===== src/rtl/vlg_gray_pkg.sv =====
// Shared definitions for the binary-to-Gray encoder: default width, a word typedef
// and pure conversion helpers (bin2gray for reference, gray2bin for checkers).
package vlg_gray_pkg;

    localparam int unsigned GRAY_MSB_DEFAULT = 7;
    localparam int unsigned GRAY_MSB_MAX     = 31;

    // Widest legal word; narrower words are zero-extended into it.
    typedef logic [GRAY_MSB_MAX:0] gray_word_t;

    function automatic gray_word_t bin2gray(input gray_word_t b);
        return b ^ (b >> 1);
    endfunction

    // Each binary bit is the XOR of all Gray bits at or above it.
    function automatic gray_word_t gray2bin(input gray_word_t g);
        gray_word_t r;
        r[GRAY_MSB_MAX] = g[GRAY_MSB_MAX];
        for (int i = GRAY_MSB_MAX - 1; i >= 0; i--) begin
            r[i] = r[i+1] ^ g[i];
        end
        return r;
    endfunction

endpackage


===== src/rtl/vlg_gray_stage.sv =====
// One register stage with a valid flag; the data word holds while the incoming valid is low.
module vlg_gray_stage
    import vlg_gray_pkg::*;
#(
    parameter int unsigned MSB = GRAY_MSB_DEFAULT
) (
    input  logic         clk,
    input  logic         rst_n,
    input  logic         i_vld,
    input  logic [MSB:0] i_data,
    output logic         o_vld,
    output logic [MSB:0] o_data
);

    logic         r_vld;
    logic [MSB:0] r_data;

    // rst_n is active-high in this codebase.
    always_ff @(posedge clk or posedge rst_n) begin
        if (rst_n) begin
            r_vld  <= 1'b0;
            r_data <= '0;
        end else begin
            r_vld <= i_vld;
            if (i_vld) begin
                r_data <= i_data;
            end
        end
    end

    assign o_vld  = r_vld;
    assign o_data = r_data;

endmodule


===== src/rtl/vlg_design_gray.sv =====
// Registered binary-to-Gray encoder with valid flag.
// Define VLG_GRAY_PIPE2_EN to add a second register stage (2-cycle latency).
module vlg_design_gray
    import vlg_gray_pkg::*;
#(
    parameter int unsigned MSB = GRAY_MSB_DEFAULT
) (
    input  logic         clk,
    input  logic         rst_n,
    input  logic         i_en,
    input  logic [MSB:0] i_data,
    output logic         o_vld,
    output logic [MSB:0] o_gray
);

    logic [MSB:0] w_gray;

    assign w_gray = i_data ^ (i_data >> 1);

`ifdef VLG_GRAY_PIPE2_EN
    logic         w_vld1;
    logic [MSB:0] w_gray1;

    vlg_gray_stage #(
        .MSB (MSB)
    ) u_stage1 (
        .clk    (clk),
        .rst_n  (rst_n),
        .i_vld  (i_en),
        .i_data (w_gray),
        .o_vld  (w_vld1),
        .o_data (w_gray1)
    );

    vlg_gray_stage #(
        .MSB (MSB)
    ) u_stage2 (
        .clk    (clk),
        .rst_n  (rst_n),
        .i_vld  (w_vld1),
        .i_data (w_gray1),
        .o_vld  (o_vld),
        .o_data (o_gray)
    );
`else
    vlg_gray_stage #(
        .MSB (MSB)
    ) u_stage1 (
        .clk    (clk),
        .rst_n  (rst_n),
        .i_vld  (i_en),
        .i_data (w_gray),
        .o_vld  (o_vld),
        .o_data (o_gray)
    );
`endif

endmodule


===== config.mk =====
export PLATFORM = asap7
export DESIGN_NAME = vlg_design_gray
export DESIGN_NICKNAME = d
export VERILOG_FILES = /design/src/rtl/vlg_gray_pkg.sv /design/src/rtl/vlg_gray_stage.sv /design/src/rtl/vlg_design_gray.sv
export SDC_FILE = /design/constraint.sdc
export NUM_CORES = 1
export LEC_CHECK = 0
export BUFFER_PORTS_ARGS = -buffer_cell BUFx2_ASAP7_75t_R
export CAP_MARGIN = 25
export CELL_PAD_IN_SITES_DETAIL_PLACEMENT = 1
export CELL_PAD_IN_SITES_GLOBAL_PLACEMENT = 1
export CORE_MARGIN = 1.5
export CORE_UTILIZATION = 40
export CORNER = WC
export CTS_BUF_LIST = BUFx4_ASAP7_75t_R BUFx8_ASAP7_75t_R
export DETAILED_ROUTE_END_ITERATION = 12
export PLACE_DENSITY_LB_ADDON = 0.3
export REMOVE_ABC_BUFFERS = 1
export SLEW_MARGIN = 10
export SYNTH_ARGS = -nofsm -noshare
export SYNTH_HDL_FRONTEND = slang
export SYNTH_SLANG_ARGS = --single-unit

===== constraint.sdc =====
# times in ps, capacitances in fF
create_clock -name clk -period 160 [get_ports clk]
set_input_delay 0 -clock clk [delete_from_list [all_inputs] [get_ports clk]]
set_output_delay 0 -clock clk [all_outputs]
set_load 5 [all_outputs]

[Word-level counts from Yosys, hierarchy flattened]
Index checks and enable logic that the tools add are counted.
Word-level totals
  register bits: 9
  input bits: 11
  logic and storage cells: 3
Operators by class
  bitwise logic cells: 1
Operator list (number)
  $xor A8 B7 Y8: 1

[Logic depth before layout (Yosys ltp)]
Gate-level depths: netlist of run 1.
  depth after elaboration: 1
  mapped depth: 4
  depth with buffers taken out: 3

[Modules after synthesis]
Synthesis of run 1 repeated with hierarchy kept, for this count alone.
Unflattened totals
  cell total of the unflattened synthesis: 53
  area total of the unflattened synthesis: 7.582 um^2
By module, submodules not included
  vlg_gray_stage: times used 1, cells each 46, area an instance 6.357 um^2, sequential area each 3.412 um^2
  vlg_design_gray: times used 1, cells each 7, area an instance 1.225 um^2, sequential area each 0.000 um^2

[Worst setup path after synthesis of run 1]
OpenSTA, ideal clock, no wires.
  kind: register to register
  start: register, netlist name u_stage1.o_data[0]
  end: register u_stage1.r_data[0], in the netlist u_stage1.o_data[0]
  setup time: 34.7 ps
  data arrival time: 175.4 ps
  data required time: 125.3 ps
  slack: -50.1 ps
  cell stages (with the launch flop): 3
  path buffers: 0
  cell sequence: DFFASRHQNx1 INVx1 OA21x2
RTL lines
  end signal, assigned: line vlg_gray_stage.sv:26  | r_data <= i_data;
  end, declared: line vlg_gray_stage.sv:16  | logic [MSB:0] r_data;

[Worst setup path after layout of run 1]
  start: register u_stage1.r_data[6], in the netlist u_stage1.o_data[6]
  end: output port o_gray[6]
RTL lines
  end, declared: line vlg_design_gray.sv:13  | output logic [MSB:0] o_gray
No word-level cell between the ends.

==> impl_metrics.py, run 1 <==
metrics = {
    "clocking": {
        "root_buffer": "BUFx4",
        "htree_levels": 1,
        "cts_tree": "done",
        "cts_buffers": 3,
        "insertion_delay_ps": 66,
        "path_clk_slew_ps": 22,
        "clockBufferDepth": 2,
        "cts_sinks": 9,
    },
    "setup_path": {
        "worstPathArrival_ps": 221,
        "required_ps": 160,
        "path_class": "register to output pin",
        "setup.worst_path.start": "u_stage1.o_data[6]$_DFFE_PP0P_",
        "reg2reg_slack_ps": -40,
        "crit_fanout": 2,
        "critPathLaunchType": "register",
        "r2r_end": "u_stage1.o_data[6]$_DFFE_PP0P_",
        "rr_startpoint": "u_stage1.o_data[6]$_DFFE_PP0P_",
        "r2r_cells": 3,
        "end_kind": "output pin",
    },
    "global_route": {
        "grt_max_degree": 18,
        "first_global_vias": 644,
        "overflow": 0,
        "grt_pass1_wl_um": 296,
        "grt_usage": 0.0480,
    },
    "synth": {
        "yosysSeqAreaShare": 0.477,
        "synth_cells": 46,
        "ys_types": 8,
        "synth_area_leader_cell": "DFFASRHQNx1",
        "yosys-top-cells-area": "DFFASRHQNx1, XNOR2x2, OA21x2, NAND2x1, BUFx12f",
        "synth.most_common_cell": "INVx1",
        "syn_avg_cell_area_um2": 0.156,
        "synthTopCellsByCount": "INVx1, DFFASRHQNx1, OA21x2, NAND2x1, XNOR2x2",
        "ys.flop_type": "DFFASRHQNx1",
        "yosysWarnings": 1,
        "synth.top_cell.area_share": 0.477,
        "syn_area_um2": 7.16,
        "synth_seq_cells": 9,
        "ys_async_sr_fraction": 1.00,
    },
    "status": {
        "status": "complete, but fails checks",
        "violations": "negative setup slack",
    },
    "cells_and_area": {
        "syn_to_final_growth_pct": 60.5,
        "diodes": 0,
        "fin_nets": 109,
        "final_cells": 127,
        "final_layout_size_suffix_gt1_frac": 0.629,
        "final_util": 0.674,
        "fillCellCount": 148,
    },
    "placement": {
        "numPortBuffers": 19,
        "dp_hpwl_um": 105,
        "post-place-ws_ps": -16.5,
        "dp_cells": 102,
        "gp_congestion": 0.492,
    },
    "floorplanning": {
        "die_w_um": 7.23,
        "die_area_um2": 52.3,
        "die_y_um": 7.23,
        "start_util": 0.420,
        "ios": 20,
        "core_area_um2": 17.1,
        "rows": 15,
    },
    "pwr": {
        "ir_drop_mv": 4.15,
        "power_density_nw_per_um2": 14700,
        "p_leak_nw": 106,
        "power.total_w": 0.000168,
    },
    "routing": {
        "vias_per_cell": 4.41,
        "routed_wl_um": 177,
        "drt-pass1-iter-count": 2,
        "wl_per_cell_um": 1.39,
        "first_iter_violations": 17,
        "drc": 0,
        "vias": 560,
        "ant_nets": 0,
    },
    "sta": {
        "tightest_slew_ps": 116,
        "period_share": 1.38,
        "fin_skew_ps": 0,
        "min_period_ps": 221,
        "grt_setup_unrepaired": "yes",
        "fin_ws_ps": -61.1,
        "finalHoldViolCount": 0,
        "maxSlewHeadroom": 0.637,
        "final_max_slew_viol_count": 0,
        "max_freq_mhz": 4520,
        "setup_viol": 17,
    },
    "hold_path": {
        "worstHoldStart": "i_data[5]",
        "hold_class": "input port to register",
        "whs_endpoint": "u_stage1.o_data[4]$_DFFE_PP0P_",
        "whs_path_depth": 4,
    },
    "job": {
        "cap_violations": 0,
    },
}
## registers in the layout, summed over array words and instances, names as in the netlist
name             cells
u_stage1.o_data      8
u_stage1.o_vld       1
## through the flow
stage / hold slack, ps / setup TNS (ps) / area, um^2
5_1_grt: 5.60 / -900 / 11.5
4_1_cts: 3.26 / -774 / 11.5
6_report: 4.63 / -795 / 11.5
3_5_place_dp: 34.2 / -95.2 / 9.32
2_1_floorplan: -18.9 / -400 / 6.98
3_3_place_gp: 35.3 / -70.5 / 9.32
## metal layers
| layer | track usage | wire length, um |
|---|---|---|
| M7 | 0 | 0 |
| M6 | 0 | 0 |
| M5 | 0.0182 | 10 |
| M4 | 0.0292 | 13 |
| M3 | 0.108 | 96 |
| M2 | 0.0778 | 57 |
## repair_timing
item,in CTS,in global routing
hold endpoints to repair,16,0
resized for setup,16,0
endpoints found under the setup margin,17,17
setup buffers,8,0
hold buffers,13,0
## cells by family (layout without fill, tap and decap cells)
family	Yosys count	count (layout)	synth area share
buf+inv	13	56	0.141
flops	9	9	0.477
compound gates	8	8	0.114
simple gates	8	8	0.106
xor+xnor	7	7	0.157
other cells	1	9	0.00611
## worst max-delay path by stage
stage                                endpoint  slack, ps  depth (start not counted)
2_1_floorplan  u_stage1.o_data[0]$_DFFE_PP0P_        -50                          2
3_3_place_gp   u_stage1.o_data[0]$_DFFE_PP0P_        -10                          2
3_5_place_dp   u_stage1.o_data[6]$_DFFE_PP0P_        -16                          2
4_1_cts                             o_gray[6]        -60                          2
5_1_grt                             o_gray[0]        -69                          2
6_report                            o_gray[6]        -61                          2
## where the power goes
group / internal, W / switching, W / total, W
Sequential: 0.0000518 / 0.00000189 / 0.0000538
Combinational: 0.0000322 / 0.0000299 / 0.0000622
Clock: 0.0000348 / 0.0000176 / 0.0000524
## worst max-delay path, cell delays in order, from the launching register on
cell	delay [ps]
DFFASRHQNx1	90
INVx1	25
BUFx3	39
## placed cells by master, fill, tap and decap left out
cell and n:
DFFASRHQNx1 9, BUFx3 16, XNOR2x2 7, NAND2x1 7, INVx1 11, BUFx2 25, TIEHIx1 9, BUFx4 4
OA21x2 8, NAND2x2 1
## cell type report
class                   count  area (um^2)  share of cell area
flip-flops and latches      9         3.41               0.297
clock buffers               4        0.408              0.0355
tie cells                   9        0.394              0.0343
well taps                  30        0.875              0.0761
multi-input cells          23         2.70               0.235
inverters                  11        0.481              0.0419
repair buffers             41         3.22               0.280
Power figures use the tool's default switching activity.
==> run 2: changes to the inputs <==
--- a/config.mk
+++ b/config.mk
@@ -14,6 +14,7 @@
 export CORNER = WC
 export CTS_BUF_LIST = BUFx4_ASAP7_75t_R BUFx8_ASAP7_75t_R
 export DETAILED_ROUTE_END_ITERATION = 12
+export GPL_TIMING_DRIVEN = 0
 export PLACE_DENSITY_LB_ADDON = 0.3
 export REMOVE_ABC_BUFFERS = 1
 export SLEW_MARGIN = 10
==> run 2 against run 1 <==
Net effect:
- setup slack improved by 1.8 ps
- largest cell class unchanged
- the run still ends with negative setup slack unresolved
- non-clock buffer count fell by 2
- clock power barely moved
==> impl_metrics.py, run 2 (synthesis results as in run 1) <==
metrics = {
    "cells_and_area": {
        "layout_common_cells": "BUFx2, BUFx3, INVx1, DFFASRHQNx1, TIEHIx1",
        "final_layout_size_suffix_gt1_frac": 0.621,
        "fin_nets": 107,
        "fillCellCount": 143,
        "layout_commonest_cell": "BUFx2",
        "largest_reg_flops": 8,
        "diodes": 0,
        "syn_to_final_growth_pct": 58.7,
    },
    "setup_path": {
        "crit_chain": "INVx1 -> BUFx3",
        "crit_family": "flip-flops",
        "cp_slowest_cell": "DFFASRHQNx1",
        "worstPathArrival_ps": 219,
        "reg2reg_slack_ps": -37,
        "critPathLaunchType": "register",
        "crit_fanout": 2,
        "slowest_delay_ps": 88,
        "required_ps": 160,
        "path_class": "register to output pin",
        "r2r_cells": 3,
        "critPathBufInv": 2,
        "end_kind": "output pin",
        "crit_cells": 2,
    },
    "global_route": {
        "overflow": 0,
        "grt_usage": 0.0415,
        "grt_max_degree": 18,
        "first_global_vias": 606,
        "grt_pass1_wl_um": 254,
    },
    "pwr": {
        "ir_drop_mv": 4.24,
        "power.total_w": 0.000167,
        "p_leak_nw": 105,
        "power_density_nw_per_um2": 14700,
    },
    "routing": {
        "dr_wl_m4_um": 11,
        "first_iter_violations": 11,
        "ant_nets": 0,
        "vias_per_cell": 4.27,
        "routed_wl_um": 152,
        "routed.top_layer": "M5",
        "dr_wl_m3_um": 74,
        "vias": 534,
        "drt-pass1-iter-count": 2,
        "drc": 0,
        "routedLengthm2_um": 48,
        "wl_per_cell_um": 1.22,
    },
    "status": {
        "violations": "negative setup slack",
        "status": "complete, but fails checks",
    },
    "placement": {
        "gp_congestion": 0.485,
        "dp_hpwl_um": 108,
        "numPortBuffers": 19,
    },
    "clocking": {
        "clockBufferDepth": 2,
        "htree_levels": 1,
        "cts_tree": "done",
        "cts_sinks": 9,
        "cts_buffers": 3,
        "insertion_delay_ps": 66,
        "path_clk_slew_ps": 21,
        "root_buffer": "BUFx4",
    },
    "sta": {
        "finalHoldViolCount": 0,
        "max_freq_mhz": 4560,
        "period_share": 1.37,
        "tightest_slew_ps": 117,
        "final_max_slew_viol_count": 0,
        "maxSlewHeadroom": 0.635,
        "fin_skew_ps": 0,
        "setup_viol": 17,
        "setup-tns-final_ps": -762,
        "min_period_ps": 219,
        "fin_ws_ps": -59.2,
        "grt_setup_unrepaired": "yes",
    },
    "hold_path": {
        "hold_class": "input port to register",
        "whs_path_depth": 4,
    },
    "floorplanning": {
        "start_util": 0.420,
        "ios": 20,
        "rows": 15,
        "die_area_um2": 52.3,
        "die_y_um": 7.23,
        "core_area_um2": 17.1,
        "die_w_um": 7.23,
    },
    "job": {
        "cap_violations": 0,
    },
}
-- run 2: cell count changes in the layout (fill, tap and decap cells not counted) --
cell and change:
BUFx3 +1, BUFx2 -3
-- run 2: metal layers --
metal,vias to the layer above,GRT usage
M1,220,-
M2,268,0.0666
M3,32,0.0815
M4,14,0.0251
M5,0,0.0322
M6,0,0
M7,-,0
-- run 2: worst paths after layout --
| path | start | end |
|---|---|---|
| setup / recovery | u_stage1.o_data[5]$_DFFE_PP0P_ | o_gray[5] |
| hold reg to reg | u_stage1.o_data[7]$_DFFE_PP0P_ | u_stage1.o_data[7]$_DFFE_PP0P_ |
| hold / removal | i_data[4] | u_stage1.o_data[4]$_DFFE_PP0P_ |
| max in group asynchronous | rst_n | u_stage1.o_data[3]$_DFFE_PP0P_ |
| min in group asynchronous | rst_n | u_stage1.o_data[7]$_DFFE_PP0P_ |
| setup reg to reg | u_stage1.o_data[6]$_DFFE_PP0P_ | u_stage1.o_data[6]$_DFFE_PP0P_ |
-- run 2: cell type report --
type | count | area [um^2] | area share
Clock buffer | 4 | 0.408 | 0.0359
Inverter | 11 | 0.481 | 0.0424
Multi-Input combinational cell | 23 | 2.70 | 0.237
Sequential cell | 9 | 3.41 | 0.300
Tap cell | 30 | 0.875 | 0.0770
Tie cell | 9 | 0.394 | 0.0347
Timing Repair Buffer | 39 | 3.09 | 0.272
-- run 2: repair_timing --
action	4_1_cts	5_1_grt
setup buffers	8	0
resized for setup	16	1
endpoints found under the setup margin	17	17
hold buffers	12	0
endpoints found under the hold margin	17	0
-- run 2: worst register-to-register path, stage delays in order, from the launching register on --
cell and delay, ps:
DFFASRHQNx1 87, INVx1 25, BUFx3 29, OA21x2 29
-- run 2: through the flow --
| stage | worst slack, ps | hold slack, ps | utilization | cell area (um^2) | std cells |
|---|---|---|---|---|---|
| after floorplan | -50.1 | -18.9 | - | 6.98 | 52 |
| after CTS | -59.7 | 0.985 | 0.665 | 11.3 | 125 |
| final | -59.2 | 0.191 | 0.666 | 11.4 | 125 |
| after detailed placement | -16.2 | 35.8 | 0.542 | 9.24 | 101 |
| after global routing | -67.2 | 0.164 | 0.666 | 11.4 | 125 |
| after global placement | -9.71 | 35.1 | 0.542 | 9.24 | 101 |
-- run 2: power breakdown --
group / internal [W] / total, W / switching [W]
Clock: 0.0000348 / 0.0000523 / 0.0000175
Sequential: 0.0000519 / 0.0000536 / 0.00000171
Combinational: 0.0000317 / 0.0000608 / 0.0000290
Total: 0.000118 / 0.000167 / 0.0000482
==> run 3: changes to the inputs <==
--- a/config.mk
+++ b/config.mk
@@ -15,6 +15,7 @@
 export CTS_BUF_LIST = BUFx4_ASAP7_75t_R BUFx8_ASAP7_75t_R
 export DETAILED_ROUTE_END_ITERATION = 12
 export GPL_TIMING_DRIVEN = 0
+export HOLD_SLACK_MARGIN = 6.0
 export PLACE_DENSITY_LB_ADDON = 0.3
 export REMOVE_ABC_BUFFERS = 1
 export SLEW_MARGIN = 10
==> run 3 against run 2 <==
Net effect:
- the flow still finishes with violations (negative setup slack)
- fmax fell by 0.46%
- via count rose by 2.2%
- final area rose by 2.6%
- sequential power barely moved
- count of clock-buffer cells in the layout did not move
- global-route usage rose by 0.085 points
- clock skew did not move
- clock power barely moved
- critical path depth did not move
- total power rose by 1.2%
- wire length rose by 3.9%
- flip-flop and latch count did not move
- critical endpoint is now o_gray[6]
- largest cell class unchanged
- largest power group unchanged
==> impl_metrics.py, run 3 (synthesis results as in run 1) <==
metrics = {
    "routing": {
        "vias": 546,
        "routed_wl_um": 158,
        "wl_per_cell_um": 1.22,
        "ant_nets": 0,
        "vias_per_cell": 4.23,
        "drt-pass1-iter-count": 2,
        "first_iter_violations": 8,
        "drc": 0,
    },
    "clocking": {
        "cts_sinks": 9,
        "root_buffer": "BUFx4",
        "clockBufferDepth": 2,
        "htree_levels": 1,
        "cts_tree": "done",
        "cts_buffers": 3,
        "path_clk_slew_ps": 21,
        "insertion_delay_ps": 66,
    },
    "cells_and_area": {
        "syn_to_final_growth_pct": 62.7,
        "fin_nets": 111,
        "diodes": 0,
        "final_util": 0.683,
        "layout_common_cells": "BUFx2, BUFx3, INVx1, DFFASRHQNx1, TIEHIx1",
        "final_layout_size_suffix_gt1_frac": 0.636,
        "largest_reg_flops": 8,
        "fillCellCount": 148,
        "fin_area_um2": 11.6,
        "layout_commonest_cell": "BUFx2",
    },
    "pwr": {
        "p_leak_nw": 108,
        "clockPowerShare": 0.309,
        "power.total_w": 0.000169,
        "seqPwrFrac": 0.318,
        "switchingPower_w": 0.0000486,
        "ir_drop_mv": 4.24,
        "power.internal_w": 0.000120,
        "power_density_nw_per_um2": 14500,
        "combPwrFrac": 0.374,
        "swShare": 0.288,
    },
    "status": {
        "violations": "negative setup slack",
        "status": "complete, but fails checks",
    },
    "setup_path": {
        "crit_fanout": 2,
        "end_kind": "output pin",
        "path_class": "register to output pin",
        "worstPathArrival_ps": 220,
        "required_ps": 160,
        "critPathLaunchType": "register",
    },
    "global_route": {
        "grt_pass1_wl_um": 261,
        "grt_util_m2": 0.0681,
        "grt_max_degree": 18,
        "m3_usage": 0.0840,
        "use_m4": 0.0251,
        "grt_usage": 0.0423,
        "overflow": 0,
        "grt_most_used_layer": "M3",
        "first_global_vias": 631,
    },
    "sta": {
        "maxSlewHeadroom": 0.633,
        "final_max_slew_viol_count": 0,
        "fin_skew_ps": 0,
        "min_period_ps": 220,
        "setup_viol": 17,
        "finalHoldViolCount": 0,
        "period_share": 1.38,
        "fin_ws_ps": -60.3,
        "tightest_slew_ps": 117,
        "max_freq_mhz": 4540,
        "grt_setup_unrepaired": "yes",
    },
    "placement": {
        "dpl_cell_area_um2": 9.24,
        "numPortBuffers": 19,
        "gp_congestion": 0.485,
        "dp_hpwl_um": 108,
        "post-place-ws_ps": -16.2,
    },
    "floorplanning": {
        "die_area_um2": 52.3,
        "die_y_um": 7.23,
        "rows": 15,
        "core_area_um2": 17.1,
        "die_w_um": 7.23,
        "ios": 20,
        "start_util": 0.420,
    },
    "job": {
        "cap_violations": 0,
    },
    "hold_path": {
        "hold_class": "input port to asynchronous set/reset pin",
    },
}
## run 3: changes by cell type in the layout (fill, tap and decap cells not counted), sizes merged
cell and delta:
BUF +4
## run 3: timing repair
action                     CTS  global route
setup buffers                8             0
setup endpoints to repair   17            17
pin swaps                    0             0
gates cloned                 0             0
hold buffers                16             0
gates resized for setup     16             1
hold endpoints to repair    18             0
## run 3: power by group through the flow
stage	sequential, W	clock [W]	combinational (W)
2_1_floorplan	0.0000542	0	0.0000318
3_3_place_gp	0.0000543	0	0.0000457
3_5_place_dp	0.0000545	0	0.0000461
4_1_cts	0.0000536	0.0000525	0.0000628
5_1_grt	0.0000539	0.0000547	0.0000662
6_report	0.0000536	0.0000521	0.0000631
## run 3: final timing paths
| check | start | to | slack [ps] | cells after the start |
|---|---|---|---|---|
| min in group clk | i_data[7] | u_stage1.o_data[7]$_DFFE_PP0P_ | 15 | 5 |
| worst max register to register | u_stage1.o_data[6]$_DFFE_PP0P_ | u_stage1.o_data[6]$_DFFE_PP0P_ | -39 | 3 |
| worst min-delay path | rst_n | u_stage1.o_data[0]$_DFFE_PP0P_ | 13 | 4 |
| worst max-delay path | u_stage1.o_data[6]$_DFFE_PP0P_ | o_gray[6] | -60 | 2 |
| worst min register to register | u_stage1.o_data[7]$_DFFE_PP0P_ | u_stage1.o_data[7]$_DFFE_PP0P_ | 131 | 3 |
| max in group asynchronous | rst_n | u_stage1.o_data[3]$_DFFE_PP0P_ | 118 | 4 |
## run 3: critical path: stages, from the launching register on
cell,delay (ps)
DFFASRHQNx1,88
INVx1,26
BUFx3,40
## run 3: per-layer routing
| layer | wire (um) | vias up |
|---|---|---|
| M1 | - | 228 |
| M7 | 0 | - |
| M2 | 51 | 274 |
| M3 | 78 | 30 |
| M5 | 17 | 0 |
| M4 | 11 | 14 |
| M6 | 0 | 0 |
## run 3: per-stage QoR
stage | hold WS (ps) | setup TNS, ps | instances
after detailed placement | 35.8 | -90.4 | 101
after floorplan | -18.9 | -400 | 52
after global placement | 35.1 | -72.9 | 101
final | 12.9 | -761 | 129
after CTS | 11.2 | -761 | 129
after global routing | 15.9 | -886 | 129
## run 3: area by class of cell
| cell class | count | area, um^2 | share of cell area |
|---|---|---|---|
| Timing Repair Buffer | 43 | 3.38 | 0.290 |
| Tap cell | 30 | 0.875 | 0.0751 |
| Clock buffer | 4 | 0.408 | 0.0350 |
| Tie cell | 9 | 0.394 | 0.0338 |
| Multi-Input combinational cell | 23 | 2.70 | 0.232 |
| Inverter | 11 | 0.481 | 0.0413 |
| Sequential cell | 9 | 3.41 | 0.293 |
